The PDK used here is ASAP7 with modified .lib files: the timing, capacitance and power values were changed, while the .lef, .gds and wire RC files are unchanged. All results below are for the modified .lib, and differ from what the original PDK gives.

File: src/rtl/mio_bus_ctrl.sv
// Memory/IO bus controller between the multicycle core and data RAM + peripheral registers.
// Latency: accept-to-ready 1 cycle for writes/peripherals, RAM_LAT+1 cycles for RAM reads.
// Backpressure: 4-phase level handshake; mio_ready holds until cpu_mio drops, no re-execution.
module mio_bus_ctrl #(
  parameter int RAM_AW  = 10,
  parameter int RAM_LAT = 1,
  parameter int IO_W    = 16
) (
  input  logic              clk,
  input  logic              rst_n,
  input  logic              cpu_mio,
  input  logic              mem_w,
  input  logic [31:0]       addr,
  input  logic [31:0]       wdata,
  output logic [31:0]       rdata,
  output logic              mio_ready,
  output logic [RAM_AW-1:0] ram_addr,
  output logic              ram_we,
  output logic [31:0]       ram_din,
  input  logic [31:0]       ram_dout,
  input  logic [IO_W-1:0]   sw_i,
  output logic [IO_W-1:0]   led_o,
  output logic [31:0]       seg_o,
  output logic              int_o
);

  localparam logic [1:0] IDLE     = 2'd0;
  localparam logic [1:0] RAM_WAIT = 2'd1;
  localparam logic [1:0] DONE     = 2'd2;
  localparam logic [2:0] LAT_INIT = 3'(RAM_LAT);

  logic [1:0]  state;
  logic [2:0]  wait_cnt;
  logic [31:0] counter;
  logic        accept;
  logic        sel_ram, sel_seg, sel_io, sel_ctr;
  logic        ctr_wr, ctr_rd, wrap;
  logic [31:0] per_rdata;
  logic        unused_addr_lsb;

  // Byte-lane bits are irrelevant: the bus is word-only.
  assign unused_addr_lsb = ^addr[1:0];

  // Address decode and accept qualification (request is only looked at in IDLE).
  always_comb begin
    accept  = (state == IDLE) && cpu_mio;
    sel_ram = (addr[31:28] == 4'h0);
    sel_seg = (addr[31:2] == 30'h3800_0000);
    sel_io  = (addr[31:2] == 30'h3C00_0000);
    sel_ctr = (addr[31:2] == 30'h3C00_0001);
    ctr_wr  = accept && mem_w && sel_ctr;
    ctr_rd  = accept && !mem_w && sel_ctr;
    // A counter load on the wrap cycle replaces the wrap, so no interrupt.
    wrap    = (counter == 32'hFFFF_FFFF) && !ctr_wr;
  end

  // Peripheral read mux; unmapped non-RAM addresses read as zero.
  always_comb begin
    per_rdata = 32'h0;
    if (sel_seg)      per_rdata = seg_o;
    else if (sel_io)  per_rdata = 32'(sw_i);
    else if (sel_ctr) per_rdata = counter;
  end

  // Handshake FSM: performs the access on the accept edge, or waits out RAM read latency.
  always_ff @(posedge clk or negedge rst_n) begin
    if (!rst_n) begin
      state     <= IDLE;
      wait_cnt  <= 3'd0;
      rdata     <= 32'h0;
      mio_ready <= 1'b0;
      ram_addr  <= '0;
      ram_we    <= 1'b0;
      ram_din   <= 32'h0;
    end else begin
      ram_we <= 1'b0;
      case (state)
        IDLE: begin
          if (cpu_mio) begin
            if (sel_ram) ram_addr <= addr[RAM_AW+1:2];
            if (sel_ram && !mem_w) begin
              state    <= RAM_WAIT;
              wait_cnt <= LAT_INIT;
            end else begin
              if (sel_ram) begin
                ram_we  <= 1'b1;
                ram_din <= wdata;
              end
              if (!mem_w) rdata <= per_rdata;
              state     <= DONE;
              mio_ready <= 1'b1;
            end
          end
        end
        RAM_WAIT: begin
          // Count reaching zero on this edge means ram_dout is valid now.
          if (wait_cnt <= 3'd1) begin
            rdata     <= ram_dout;
            state     <= DONE;
            mio_ready <= 1'b1;
          end else begin
            wait_cnt <= wait_cnt - 3'd1;
          end
        end
        DONE: begin
          if (!cpu_mio) begin
            state     <= IDLE;
            mio_ready <= 1'b0;
          end
        end
        default: begin
          state     <= IDLE;
          mio_ready <= 1'b0;
        end
      endcase
    end
  end

  // Peripheral registers: LED, seg7, free-running counter and its sticky wrap flag.
  always_ff @(posedge clk or negedge rst_n) begin
    if (!rst_n) begin
      led_o   <= '0;
      seg_o   <= 32'h0;
      counter <= 32'h0;
      int_o   <= 1'b0;
    end else begin
      if (accept && mem_w && sel_seg) seg_o <= wdata;
      if (accept && mem_w && sel_io)  led_o <= wdata[IO_W-1:0];
      counter <= ctr_wr ? wdata : counter + 32'd1;
      // Wrap beats a same-cycle read-clear.
      if (wrap)        int_o <= 1'b1;
      else if (ctr_rd) int_o <= 1'b0;
    end
  end

endmodule

File: config.mk
export PLATFORM = asap7
export DESIGN_NAME = mio_bus_ctrl
export DESIGN_NICKNAME = d
export VERILOG_FILES = /design/src/rtl/mio_bus_ctrl.sv
export SDC_FILE = /design/constraint.sdc
export NUM_CORES = 1
export LEC_CHECK = 0
export BUFFER_PORTS_ARGS = -buffer_cell BUFx2_ASAP7_75t_R
export CORE_ASPECT_RATIO = 2
export CORE_MARGIN = 0.75
export CORE_UTILIZATION = 45
export CORNER = WC
export DETAILED_ROUTE_END_ITERATION = 10
export GPL_TIMING_DRIVEN = 0
export PLACE_DENSITY = 0.7
export SLEW_MARGIN = 20
export SYNTH_ARGS = -nofsm -noshare
export SYNTH_HDL_FRONTEND = slang
export SYNTH_SLANG_ARGS = --single-unit
export TNS_END_PERCENT = 5
export WC_NLDM_LIB_FILES = /design/modified/asap7sc7p5t_AO_RVT_SS_nldm_211120.lib /design/modified/asap7sc7p5t_INVBUF_RVT_SS_nldm_220122.lib /design/modified/asap7sc7p5t_OA_RVT_SS_nldm_211120.lib /design/modified/asap7sc7p5t_SIMPLE_RVT_SS_nldm_211120.lib /design/modified/asap7sc7p5t_SEQ_RVT_SS_nldm_220123.lib
File: constraint.sdc
# times in ps, capacitances in fF
create_clock -name clk -period 590 [get_ports clk]
set_clock_uncertainty 15 [all_clocks]
set_input_delay 177 -clock clk [delete_from_list [all_inputs] [get_ports clk]]
set_output_delay 177 -clock clk [all_outputs]
set_load 0.5 [all_outputs]
File: asap7_excerpts/config.mk
# From asap7/config.mk (excerpt)
# A value set with ?= is a default, which the design's own settings replace.
export DONT_USE_CELLS          = *x1p*_ASAP7* *xp*_ASAP7*
export DONT_USE_CELLS          += SDF* ICG*
export IO_PLACER_H             ?= M4
export IO_PLACER_V             ?= M5
export PLACE_DENSITY ?= 0.60
export MIN_ROUTING_LAYER       ?= M2
export MIN_CLK_ROUTING_LAYER   ?= M4
export MAX_ROUTING_LAYER       ?= M7
File: asap7_excerpts/tech.lef
# From asap7/lef/asap7_tech_1x_201209.lef (excerpt)
LAYER M1
  TYPE ROUTING ;
  DIRECTION VERTICAL ;
  PITCH 0.036 ;
  WIDTH 0.018 ;
END M1
LAYER M2
  TYPE ROUTING ;
  DIRECTION HORIZONTAL ;
  WIDTH 0.018 ;
  PITCH 0.045 0.036 ;
END M2
LAYER M3
  TYPE ROUTING ;
  DIRECTION VERTICAL ;
  PITCH 0.036 ;
  WIDTH 0.018 ;
END M3
LAYER M4
  TYPE ROUTING ;
  DIRECTION HORIZONTAL ;
  PITCH 0.048 ;
  WIDTH 0.024 ;
END M4
LAYER M5
  TYPE ROUTING ;
  DIRECTION VERTICAL ;
  PITCH 0.048 ;
  WIDTH 0.024 ;
END M5
LAYER M6
  TYPE ROUTING ;
  DIRECTION HORIZONTAL ;
  PITCH 0.064 ;
  WIDTH 0.032 ;
END M6
LAYER M7
  TYPE ROUTING ;
  DIRECTION VERTICAL ;
  PITCH 0.064 ;
  WIDTH 0.032 ;
  TYPE ROUTING ;
  DIRECTION VERTICAL ;
END M7
# From asap7/lef/asap7sc7p5t_28_R_1x_220121a.lef (excerpt)
SITE asap7sc7p5t
  CLASS CORE ;
  SIZE 0.054 BY 0.270 ;
END asap7sc7p5t
File: asap7_excerpts/setRC.tcl
# From asap7/setRC.tcl (excerpt)
# kohm/um and fF/um, for estimates until the routed wires are extracted.
set_layer_rc -layer M2 -resistance 4.62311E-02 -capacitance 1.84542E-01
set_layer_rc -layer M3 -resistance 3.63251E-02 -capacitance 1.53955E-01
set_layer_rc -layer M4 -resistance 2.03083E-02 -capacitance 1.89434E-01
set_layer_rc -layer M5 -resistance 1.93005E-02 -capacitance 1.71593E-01
set_layer_rc -layer M6 -resistance 1.18619E-02 -capacitance 1.76146E-01
set_layer_rc -layer M7 -resistance 1.25311E-02 -capacitance 1.47030E-01
set_wire_rc -signal -resistance 3.23151E-02 -capacitance 1.73323E-01
set_wire_rc -clock -resistance 5.13971E-02 -capacitance 1.44549E-01
File: asap7_excerpts/modified/cells.lib
/* modified .lib: these are not the original PDK's values */
/* An excerpt, not the whole library; the values are the modified ones that the flow read. It holds,
   for a selection of cell families, the type with the most total area after synthesis. Some cells
   of the worst setup path after layout are included. Delay tables are given for some arcs of that
   path, cut to the rows and columns near its slews and loads. Further tables are examples, with
   their first few index points only. All files have the units and conditions of the first.
   Everything else is left out. */
/* /design/modified/asap7sc7p5t_AO_RVT_SS_nldm_211120.lib (modified) */
library (asap7sc7p5t_AO_RVT_SS_nldm_211120) {
  delay_model : table_lookup;
  capacitive_load_unit (1,ff);
  leakage_power_unit : "1pW";
  time_unit : "1ps";
  voltage_unit : "1V";
  input_threshold_pct_fall : 50;
  input_threshold_pct_rise : 50;
  nom_voltage : 0.63;
  output_threshold_pct_fall : 50;
  output_threshold_pct_rise : 50;
  slew_lower_threshold_pct_fall : 10;
  slew_lower_threshold_pct_rise : 10;
  slew_upper_threshold_pct_fall : 90;
  slew_upper_threshold_pct_rise : 90;
  lu_table_template (delay_template_7x7_x1) {
    variable_1 : input_net_transition;
    variable_2 : total_output_net_capacitance;
  }
  power_lut_template (power_template_7x7_x1) {
    variable_1 : input_transition_time;
    variable_2 : total_output_net_capacitance;
  }
  cell (AO21x1_ASAP7_75t_R) {
    area : 0.08748;
    leakage_power () {
      value : 1069.03;
    }
    pin (Y) {
      direction : output;
      function : "(A1 * A2) + (B)";
      timing () {
        related_pin : "A1";
        timing_sense : positive_unate;
        timing_type : combinational;
        cell_rise (delay_template_7x7_x1) {
          index_1 ("5, 10");
          index_2 ("0.72, 1.44");
          values ( \
            "21.8321, 26.4778", \
            "22.9493, 27.5977" \
          );
        }
      }
      internal_power () {
        related_pin : "B";
        when : "(!A1 * !A2)";
        rise_power (power_template_7x7_x1) {
          index_1 ("5, 10");
          index_2 ("0.72, 1.44, 2.88");
          values ( \
            "0.111466, 0.115123, 0.117917", \
            "0.108237, 0.112035, 0.115094" \
          );
        }
      }
    }
    pin (A1) {
      direction : input;
      capacitance : 0.643132;
      rise_capacitance : 0.643132;
      fall_capacitance : 0.633825;
    }
    pin (A2) {
      direction : input;
      capacitance : 0.660315;
      rise_capacitance : 0.660017;
      fall_capacitance : 0.660315;
    }
    pin (B) {
      direction : input;
      capacitance : 0.661426;
      rise_capacitance : 0.656676;
      fall_capacitance : 0.661426;
    }
  }
}
/* /design/modified/asap7sc7p5t_INVBUF_RVT_SS_nldm_220122.lib (modified) */
library (asap7sc7p5t_INVBUF_RVT_SS_nldm_211120) {
  lu_table_template (delay_template_7x7_x1) {
    variable_1 : input_net_transition;
    variable_2 : total_output_net_capacitance;
  }
  cell (BUFx2_ASAP7_75t_R) {
    area : 0.0729;
    leakage_power () {
      value : 1527.58;
    }
    pin (Y) {
      direction : output;
      function : "A";
    }
    pin (A) {
      direction : input;
      capacitance : 0.541955;
      rise_capacitance : 0.541955;
      fall_capacitance : 0.541821;
    }
  }
  cell (BUFx3_ASAP7_75t_R) {
    area : 0.08748;
    pin (Y) {
      direction : output;
      function : "A";
      timing () {
        related_pin : "A";
        timing_sense : positive_unate;
        timing_type : combinational;
        cell_fall (delay_template_7x7_x1) {
          index_1 ("10, 20, 40, 80");
          index_2 ("5.76, 11.52, 23.04");
          values ( \
            "20.2115, 25.9072, 36.703", \
            "22.3043, 28.0047, 38.809", \
            "26.2649, 31.9629, 42.6902", \
            "32.6294, 38.4547, 49.2447" \
          );
        }
      }
    }
    pin (A) {
      direction : input;
      capacitance : 0.628846;
      rise_capacitance : 0.628792;
      fall_capacitance : 0.628846;
    }
  }
  cell (INVx1_ASAP7_75t_R) {
    area : 0.04374;
    leakage_power () {
      value : 763.731;
    }
    pin (Y) {
      direction : output;
      function : "!A";
      timing () {
        related_pin : "A";
        timing_sense : negative_unate;
        timing_type : combinational;
        cell_rise (delay_template_7x7_x1) {
          index_1 ("5, 10, 20");
          index_2 ("0.72, 1.44, 2.88");
          values ( \
            "7.65074, 11.2599, 18.3866", \
            "9.01323, 12.6473, 19.7821", \
            "11.7117, 15.4222, 22.573" \
          );
        }
      }
    }
    pin (A) {
      direction : input;
      capacitance : 0.549828;
      rise_capacitance : 0.549828;
      fall_capacitance : 0.549206;
    }
  }
}
/* /design/modified/asap7sc7p5t_OA_RVT_SS_nldm_211120.lib (modified) */
library (asap7sc7p5t_OA_RVT_SS_nldm_211120) {
  lu_table_template (delay_template_7x7_x1) {
    variable_1 : input_net_transition;
    variable_2 : total_output_net_capacitance;
  }
  power_lut_template (power_template_7x7_x1) {
    variable_1 : input_transition_time;
    variable_2 : total_output_net_capacitance;
  }
  cell (OA21x2_ASAP7_75t_R) {
    area : 0.10206;
    leakage_power () {
      value : 1572.28;
    }
    pin (Y) {
      direction : output;
      function : "(A1 * B) + (A2 * B)";
      timing () {
        related_pin : "A2";
        timing_sense : positive_unate;
        timing_type : combinational;
        cell_fall (delay_template_7x7_x1) {
          index_1 ("10, 20, 40");
          index_2 ("1.44, 2.88");
          values ( \
            "34.5106, 39.3812", \
            "37.0274, 41.9027", \
            "42.7333, 47.5841" \
          );
        }
      }
      internal_power () {
        related_pin : "B";
        when : "(!A1 * A2)";
        rise_power (power_template_7x7_x1) {
          index_1 ("5, 10, 20");
          index_2 ("1.44, 2.88, 5.76");
          values ( \
            "0.132148, 0.137953, 0.143362", \
            "0.130299, 0.1359, 0.141401", \
            "0.127176, 0.132248, 0.137742" \
          );
        }
      }
    }
    pin (A1) {
      direction : input;
      capacitance : 0.543785;
      rise_capacitance : 0.538831;
      fall_capacitance : 0.543785;
    }
    pin (A2) {
      direction : input;
      capacitance : 0.575499;
      rise_capacitance : 0.575499;
      fall_capacitance : 0.574674;
    }
    pin (B) {
      direction : input;
      capacitance : 0.563504;
      rise_capacitance : 0.563504;
      fall_capacitance : 0.55708;
    }
  }
}
/* /design/modified/asap7sc7p5t_SIMPLE_RVT_SS_nldm_211120.lib (modified) */
library (asap7sc7p5t_SIMPLE_RVT_SS_nldm_211120) {
  lu_table_template (delay_template_7x7_x1) {
    variable_1 : input_net_transition;
    variable_2 : total_output_net_capacitance;
  }
  cell (AND2x2_ASAP7_75t_R) {
    area : 0.08748;
    leakage_power () {
      value : 1151.81;
    }
    pin (Y) {
      direction : output;
      function : "(A * B)";
      timing () {
        related_pin : "A";
        timing_sense : positive_unate;
        timing_type : combinational;
        cell_rise (delay_template_7x7_x1) {
          index_1 ("5, 10");
          index_2 ("1.44, 2.88");
          values ( \
            "16.4323, 19.7272", \
            "17.2604, 20.5536" \
          );
        }
      }
    }
    pin (A) {
      direction : input;
      capacitance : 0.617544;
      rise_capacitance : 0.617544;
      fall_capacitance : 0.603273;
    }
    pin (B) {
      direction : input;
      capacitance : 0.676735;
      rise_capacitance : 0.676045;
      fall_capacitance : 0.676735;
    }
  }
  cell (NAND2x1_ASAP7_75t_R) {
    area : 0.08748;
    leakage_power () {
      value : 591.542;
    }
    pin (Y) {
      direction : output;
      function : "(!A) + (!B)";
      timing () {
        related_pin : "A";
        timing_sense : negative_unate;
        timing_type : combinational;
        cell_rise (delay_template_7x7_x1) {
          index_1 ("5, 10");
          index_2 ("0.72, 1.44");
          values ( \
            "9.51061, 12.5263", \
            "10.5553, 13.5968" \
          );
        }
      }
    }
    pin (A) {
      direction : input;
      capacitance : 0.943397;
      rise_capacitance : 0.943397;
      fall_capacitance : 0.910268;
    }
    pin (B) {
      direction : input;
      capacitance : 0.942933;
      rise_capacitance : 0.942839;
      fall_capacitance : 0.942933;
    }
  }
  cell (NOR2x1_ASAP7_75t_R) {
    area : 0.08748;
    leakage_power () {
      value : 946.771;
    }
    pin (Y) {
      direction : output;
      function : "(!A * !B)";
      timing () {
        related_pin : "A";
        timing_sense : negative_unate;
        timing_type : combinational;
        cell_rise (delay_template_7x7_x1) {
          index_1 ("5, 10, 20");
          index_2 ("0.72, 1.44");
          values ( \
            "7.39069, 9.85524", \
            "8.2557, 10.7385", \
            "9.75317, 12.2546" \
          );
        }
      }
    }
    pin (A) {
      direction : input;
      capacitance : 0.977813;
      rise_capacitance : 0.949616;
      fall_capacitance : 0.977813;
    }
    pin (B) {
      direction : input;
      capacitance : 0.99388;
      rise_capacitance : 0.99388;
      fall_capacitance : 0.992088;
    }
  }
  cell (OR3x1_ASAP7_75t_R) {
    area : 0.08748;
    leakage_power () {
      value : 636.922;
    }
    pin (Y) {
      direction : output;
      function : "(A) + (B) + (C)";
      timing () {
        related_pin : "B";
        timing_sense : positive_unate;
        timing_type : combinational;
        cell_fall (delay_template_7x7_x1) {
          index_1 ("40, 80");
          index_2 ("5.76, 11.52");
          values ( \
            "68.0178, 92.327", \
            "74.9632, 99.3488" \
          );
        }
      }
    }
    pin (A) {
      direction : input;
      capacitance : 0.659015;
      rise_capacitance : 0.659015;
      fall_capacitance : 0.658127;
    }
    pin (B) {
      direction : input;
      capacitance : 0.613084;
      rise_capacitance : 0.605171;
      fall_capacitance : 0.613084;
    }
    pin (C) {
      direction : input;
      capacitance : 0.613709;
      rise_capacitance : 0.602988;
      fall_capacitance : 0.613709;
    }
  }
  cell (OR4x1_ASAP7_75t_R) {
    area : 0.10206;
    pin (Y) {
      direction : output;
      function : "(A) + (B) + (C) + (D)";
      timing () {
        related_pin : "D";
        timing_sense : positive_unate;
        timing_type : combinational;
        cell_fall (delay_template_7x7_x1) {
          index_1 ("5, 10");
          index_2 ("0.72, 1.44");
          values ( \
            "48.3498, 53.7016", \
            "49.2236, 54.5868" \
          );
        }
      }
    }
    pin (A) {
      direction : input;
      capacitance : 0.664786;
      rise_capacitance : 0.664786;
      fall_capacitance : 0.661404;
    }
    pin (B) {
      direction : input;
      capacitance : 0.611856;
      rise_capacitance : 0.604177;
      fall_capacitance : 0.611856;
    }
    pin (C) {
      direction : input;
      capacitance : 0.607024;
      rise_capacitance : 0.597536;
      fall_capacitance : 0.607024;
    }
    pin (D) {
      direction : input;
      capacitance : 0.629935;
      rise_capacitance : 0.618349;
      fall_capacitance : 0.629935;
    }
  }
  cell (OR5x1_ASAP7_75t_R) {
    area : 0.11664;
    pin (Y) {
      direction : output;
      function : "(A) + (B) + (C) + (D) + (E)";
      timing () {
        related_pin : "D";
        timing_sense : positive_unate;
        timing_type : combinational;
        cell_fall (delay_template_7x7_x1) {
          index_1 ("20, 40");
          index_2 ("5.76, 11.52");
          values ( \
            "92.6118, 118.91", \
            "95.4082, 121.681" \
          );
        }
      }
      timing () {
        related_pin : "E";
        timing_sense : positive_unate;
        timing_type : combinational;
        cell_fall (delay_template_7x7_x1) {
          index_1 ("20, 40, 80");
          index_2 ("0.72, 1.44, 2.88");
          values ( \
            "62.6564, 68.6755, 78.1753", \
            "65.2772, 71.2932, 80.8181", \
            "69.6768, 75.67, 85.1556" \
          );
        }
      }
    }
    pin (A) {
      direction : input;
      capacitance : 0.57967;
      rise_capacitance : 0.57967;
      fall_capacitance : 0.577171;
    }
    pin (B) {
      direction : input;
      capacitance : 0.521687;
      rise_capacitance : 0.514204;
      fall_capacitance : 0.521687;
    }
    pin (C) {
      direction : input;
      capacitance : 0.519833;
      rise_capacitance : 0.510091;
      fall_capacitance : 0.519833;
    }
    pin (D) {
      direction : input;
      capacitance : 0.521369;
      rise_capacitance : 0.509894;
      fall_capacitance : 0.521369;
    }
    pin (E) {
      direction : input;
      capacitance : 0.566004;
      rise_capacitance : 0.553343;
      fall_capacitance : 0.566004;
    }
  }
  cell (TIEHIx1_ASAP7_75t_R) {
    area : 0.04374;
    leakage_power () {
      value : 1.03824;
    }
    pin (H) {
      direction : output;
      function : "1";
    }
  }
  cell (XOR2x2_ASAP7_75t_R) {
    area : 0.16038;
    leakage_power () {
      value : 1909.09;
    }
    pin (Y) {
      direction : output;
      function : "(A * !B) + (!A * B)";
      timing () {
        related_pin : "A";
        timing_sense : positive_unate;
        timing_type : combinational;
        when : "!B";
        cell_rise (delay_template_7x7_x1) {
          index_1 ("5, 10, 20");
          index_2 ("1.44, 2.88, 5.76");
          values ( \
            "24.6214, 29.1723, 37.0134", \
            "25.7071, 30.2482, 38.0838", \
            "27.5773, 32.1183, 39.9413" \
          );
        }
      }
    }
    pin (A) {
      direction : input;
      capacitance : 0.915035;
      rise_capacitance : 0.846188;
      fall_capacitance : 0.915035;
    }
    pin (B) {
      direction : input;
      capacitance : 0.973248;
      rise_capacitance : 0.973248;
      fall_capacitance : 0.964604;
    }
  }
}
/* /design/modified/asap7sc7p5t_SEQ_RVT_SS_nldm_220123.lib (modified) */
library (asap7sc7p5t_SEQ_RVT_SS_nldm_220123) {
  lu_table_template (delay_template_7x7) {
    variable_1 : input_net_transition;
    variable_2 : total_output_net_capacitance;
  }
  power_lut_template (passive_power_template_7x1) {
    variable_1 : input_transition_time;
  }
  cell (DFFASRHQNx1_ASAP7_75t_R) {
    area : 0.37908;
    leakage_power () {
      value : 3563.91;
    }
    pin (QN) {
      direction : output;
      function : "IQN";
      timing () {
        related_pin : "CLK";
        timing_sense : non_unate;
        timing_type : rising_edge;
        cell_rise (delay_template_7x7) {
          index_1 ("5, 10");
          index_2 ("0.72, 1.44");
          values ( \
            "72.3947, 80.2002", \
            "74.163, 81.9827" \
          );
        }
      }
    }
    pin (CLK) {
      direction : input;
      capacitance : 0.47304;
      rise_capacitance : 0.47304;
      fall_capacitance : 0.472402;
      internal_power () {
        when : "(!D * !RESETN * !SETN * !QN)";
        rise_power (passive_power_template_7x1) {
          index_1 ("5, 10");
          values ( \
            "0.163446, 0.162236" \
          );
        }
      }
    }
    pin (D) {
      direction : input;
      capacitance : 0.575314;
      rise_capacitance : 0.575314;
      fall_capacitance : 0.568645;
    }
    pin (RESETN) {
      direction : input;
      capacitance : 0.767387;
      rise_capacitance : 0.767387;
      fall_capacitance : 0.764162;
    }
    pin (SETN) {
      direction : input;
      capacitance : 1.11879;
      rise_capacitance : 1.11879;
      fall_capacitance : 1.11823;
    }
    ff (IQN,IQNN) {
      clear : "!SETN";
      clocked_on : "CLK";
      next_state : "!D";
      preset : "!RESETN";
    }
  }
}
(results with the modified .lib)
# Yosys cells after proc, flatten, opt, wreduce, memory -nomap -nowiden
# Cells that the tools add are included.
# totals
ff_bits,162
# classes
n_bitwise,1
order_cmp,1
n_reduce_logical,21
n_eq_ne,13
addsub,2
muxes,29
# op_table
operator,n
two-way mux 32 bit,8
equality test 30 bit (second input constant),3
case mux 32 bit (2 select lines),1
adder 32 x 1 -> 32 bit (second input constant),1
equality test 32 bit (second input constant),1
!= test 2 bit (second input constant),6
AND reduction 4 bit,3
two-way mux 1 bit,10
logical AND 1 bit,9
two-way mux 3 bit,3
two-way mux 2 bit,4
case mux 2 bit (3 select lines),1
case mux 3 bit (2 select lines),1
AND reduction 3 bit,2
AND reduction 5 bit,1
logical NOT 4 bit,1
nonzero test 2 bit,2
<= comparator 3 x 1 -> 1 bit (second input constant),1
case mux 1 bit (3 select lines),1
subtractor 3 x 1 -> 3 bit (second input constant),1
equality test 2 x 1 -> 1 bit (second input constant),1
equality test 2 bit (second input constant),1
logical NOT 1 bit,2
logical NOT 2 bit,1
other kinds (2),2

# Logic depth before layout (Yosys ltp)
# logic_depth
depth_word,8
ltp_mapped,7

# Least setup slack after synthesis
# OpenSTA, ideal clock, no wires.
# synth_path
kind,in2reg
startpoint,in addr[19]
endpoint,reg rdata[13]
cell_stages,7
arrival_ps,490.6
slack_ps,48.1
path_buffers,2
t_required_ps,538.7
path_cell_list,OR4x1 -> OR5x1 -> BUFx3 -> OR5x1 -> BUFx3 -> OA33x2 -> AOI221x1
# synth_via
elab_chain_cells,8
elab_cells_between_ends,10
# synth_lines
item,line,rtl
"start, declared",13,"input logic [31:0] addr,"
equality test 30 bit,50,sel_ctr = (addr[31:2] == 30'h3C00_0001);
two-way mux 32 bit,62,else if (sel_ctr) per_rdata = counter;
two-way mux 32 bit,61,else if (sel_io) per_rdata = 32'(sw_i);
two-way mux 32 bit *,60,if (sel_seg) per_rdata = seg_o;
two-way mux 32 bit *,89,if (!mem_w) rdata <= per_rdata;
two-way mux 32 bit *,81,if (sel_ram && !mem_w) begin
two-way mux 32 bit *,79,if (cpu_mio) begin
case mux 32 bit (2 select lines) *,77,case (state)
"end signal, assigned",89,
"end signal, assigned",98,rdata <= ram_dout;
"end, declared",15,"output logic [31:0] rdata,"
# Every way passes the cells marked *; elsewhere a longest branch is shown, timed or not. The select of a mux whose other input is x is not followed.
# A chain may end at the register's enable or synchronous reset.

# Final worst setup path
# layout_path
startpoint,in addr[19]
endpoint,reg seg_o[11]
# layout_via
elab_chain_cells,2
# layout_lines
item,line,rtl
equality test 30 bit,48,sel_seg = (addr[31:2] == 30'h3800_0000);
logical AND 1 bit,127,if (accept && mem_w && sel_seg) seg_o <= wdata;
"end signal, assigned",127,
"end, declared",23,"output logic [31:0] seg_o,"
# Every way passes these cells.

# Use of the excerpt's cells after synthesis
# synth_cell_usage
lib_cell,n,area_um2
DFFASRHQNx1,162,61.411
AO21x1,105,9.185
OA21x2,72,7.348
INVx1,161,7.042
BUFx2,58,4.228
OR3x1,47,4.112
AND2x2,40,3.499
OR4x1,33,3.368
NAND2x1,34,2.974
NOR2x1,28,2.449
XOR2x2,12,1.925
OR5x1,7,0.816
BUFx3,5,0.437
TIEHIx1,1,0.044
other types (17),175,22.016
all cells,940,130.856

# Worst setup path after layout, arc by arc
# With extracted wires. A load is pins plus wire; the timer also models wire resistance, so a delay can differ from the table's value at that load.
# layout_launch
kind,in2reg
input_arrival_ps,177.0
# layout_arcs
lib_cell,arc,edges,input_wire_delay_ps,input_transition_ps,fanout,load_cap_fF,cell_delay_ps
BUFx2,A -> Y,fall -> fall,0.0,0.1,2,1.81,15.5
OR4x1,D -> Y,fall -> fall,0.1,9.6,1,0.91,50.5
OR5x1,E -> Y,fall -> fall,0.1,20.4,1,1.04,65.3
BUFx3,A -> Y,fall -> fall,0.1,24.9,9,7.97,24.9
OR5x1,D -> Y,fall -> fall,0.4,20.7,7,6.25,93.9
OR3x1,B -> Y,fall -> fall,1.2,72.8,5,5.90,73.6
BUFx3,A -> Y,fall -> fall,1.3,62.0,10,7.87,31.5
OA21x2,A2 -> Y,fall -> fall,1.1,21.0,1,0.78,35.1
# layout_path_end
arrival_ps,571.7
t_required_ps,620.9
slack_ps,49.2

(results with the modified .lib)
==> reports/metrics.yaml <==
outcome: "complete, no violations"
r2r_cells: 7
io_buffers: 237
worst_slack_ps: 49.2
ys_types: 31
syn_inst: 940
die-area_um2: 347
critical_path.endpoint_type: "flip-flop"
grt_max_degree: 54
layout-drive-gt1-share_pct: 38.5
synthArstFlopShare_pct: 100
die_h_um: 25.6
final_antenna_net_count: 0
cp-start-kind: "input pin"
setup_viol: 0
r2r_start: "counter[0]"
ys_seq_area_share_pct: 46.9
hold_violations: 0
clock_sinks: 162
worstPathArrival_ps: 572
ctsResizeCount: 0
grt_pass1_vias: 9908
cts_tree: "done"
hp-class: "reg2reg"
htree_levels: 4
path_clk_slew_ps: 11
required_ps: 621
holdPathStages: 1
fillers: 1663
cts_hold_buf: 0
cp_max_fo: 10
hpwl_um: 2900
vias_per_cell: 6.83
post-route-period-util_pct: 91.7
rsz0062_at_grt: "false"
irDropWorstVdd_mv: 2.78
core_um2: 289
drt_iter0_markers: 159
postLayoutCoreUtil_pct: 58.8
max_freq_ghz: 1.85
cts-root-buf: "BUFx8"
fp.dieW_um: 13.6
cellPowerDensity_nw_per_um2: 3690
finalCriticalPeriod_ps: 541
fin_nets: 1476
ios: 241
antennaDiodeCount: 0
avgSynthCellArea_um2: 0.139
worstReg2RegEnd: "counter[21]"
place_ws_ps: -5.30
finalWeightedCongestion: 0.637
ys.flop_type: "DFFASRHQNx1"
min_to: "rdata[23]"
numCtsBuffers: 17
grt_use_total_pct: 12.8
netlist_area_um2: 131
drv_slew: 0
cts_setup_buffers: 0
start_util_pct: 45.2
yosysWarningCount: 1
clk_latency_ps: 66
vias: 10599
post_drt_wl_per_cell_um: 2.32
num_rows: 89
grt_pass1_wl_um: 5360
drv_cap: 0
clockBufferDepth: 2
r2r_setup_slack_ps: 107
grt.overflow.total: 0
area_growth_pct: 29.9
path_class: "in2reg"
routed_wirelength_um: 3610
power_leakage_uw: 1.41
tightest_slew_ps: 110
relSlewSlack_pct: 65.6
hp-start: "rdata[23]"
drc: 0
synth-seq-cells: 162
firstDrtPassIters: 4
==> state kept, by name, summed over array words and instances (netlist names) <==
signal and flops:
led_o 16, rdata 32, mio_ready 1, wait_cnt 3
counter 32, ram_addr 10, seg_o 32, int_o 1
state 2, ram_we 1, ram_din 32
==> power by group <==
group,internal (uW),switching (uW)
clock network,185,127
registers,165,16.9
logic,68.8,63.5
==> metal layers <==
layer / vias to the layer above / track usage [%] / routed length (um)
M4: 125 / 4.07 / 399
M3: 766 / 28.7 / 1930
M7: - / 0 / 0
M6: 0 / 0 / 0
M2: 5800 / 25.5 / 1140
M5: 0 / 3.63 / 133
M1: 3908 / - / -
==> per-stage QoR <==
stage | cell area [um2] | TNS (ps) | hold WS, ps | cells | power [uW]
after detailed placement | 162 | -99.9 | 66.9 | 1519 | 317
final | 170 | 0 | 65.9 | 1551 | 627
after global routing | 170 | 0 | 68.1 | 1551 | 647
after CTS | 170 | 0 | 66.7 | 1551 | 630
after global placement | 160 | -17.1 | 65.9 | 1516 | 313
after floorplan | 138 | 0 | 62.8 | 1101 | 256
==> layout by cell type (no fill, tap or decap), drive strengths merged <==
cell / count
AND2: 40
OR5: 7
OAI22: 1
AND3: 21
TIEHI: 162
OA22: 17
XOR2: 12
OA211: 15
OR2: 14
AND4: 30
AOI22: 4
DFFASRHQN: 162
NOR2: 28
AO32: 3
OAI21: 8
OR3: 47
AO21: 105
XNOR2: 4
OA33: 15
AND5: 2
OA21: 72
CKINVDC: 4
OA31: 1
AOI221: 15
NAND3: 1
AOI21: 21
NAND2: 34
AO31: 3
BUF: 323
OR4: 33
INV: 169
==> cells in the mapped netlist (all sizes together) (2+ instances only) <==
master | n | area share [%]
BUF | 63 | 3.6
AOI221 | 15 | 2.3
AND2 | 40 | 2.7
DFFASRHQN | 162 | 47
XOR2 | 12 | 1.5
AO32 | 3 | 0.27
INV | 161 | 5.4
OR2 | 14 | 0.94
OR5 | 7 | 0.62
OA33 | 15 | 1.7
AO21 | 105 | 7.0
OR4 | 33 | 2.6
AOI21 | 21 | 1.9
AO31 | 3 | 0.53
XNOR2 | 4 | 0.49
AOI22 | 4 | 0.45
NOR2 | 28 | 1.9
AND3 | 21 | 1.4
OA211 | 15 | 1.3
OA22 | 17 | 1.9
AND5 | 2 | 0.18
OA21 | 72 | 5.6
NAND2 | 34 | 2.3
OR3 | 47 | 3.1
OAI21 | 8 | 0.71
AND4 | 30 | 2.3
==> worst max-delay path: stages <==
cell	delay, ps
BUFx2	16
OR4x1	51
OR5x1	65
BUFx3	25
OR5x1	94
OR3x1	74
BUFx3	31
OA21x2	35
==> kinds of logic (layout without fill, tap and decap cells) <==
family	after synthesis	after routing	share of synthesized area [%]
xor+xnor	16	16	1.96
buf+inv	224	496	8.95
compound gates	280	280	24.0
flops	162	162	46.9
other cells	1	162	0.0334
simple gates	257	257	18.1
==> layout make-up <==
type | count | area [um2] | share of cell area [%]
tie | 162 | 7.09 | 4.17
clock buffer | 20 | 6.25 | 3.68
timing repair buffer | 240 | 18.6 | 11.0
multi-input combinational | 553 | 57.7 | 33.9
tap | 178 | 5.19 | 3.05
buffer | 63 | 4.67 | 2.74
clock inverter | 12 | 2.07 | 1.22
inverter | 161 | 7.04 | 4.14
sequential | 162 | 61.4 | 36.1
==> worst max path at each step <==
| stage | startpoint | end | slack, ps | cells past startpoint |
|---|---|---|---|---|
| 2_1_floorplan | addr[19] | rdata[13] | 48 | 7 |
| 3_3_place_gp | addr[19] | seg_o[23] | -2 | 8 |
| 3_5_place_dp | addr[19] | seg_o[21] | -5 | 8 |
| 4_1_cts | addr[19] | seg_o[21] | 54 | 8 |
| 5_1_grt | addr[19] | seg_o[21] | 48 | 8 |
| 6_report | addr[19] | seg_o[11] | 49 | 8 |
Note: power is estimated with default switching activity, not from simulation.
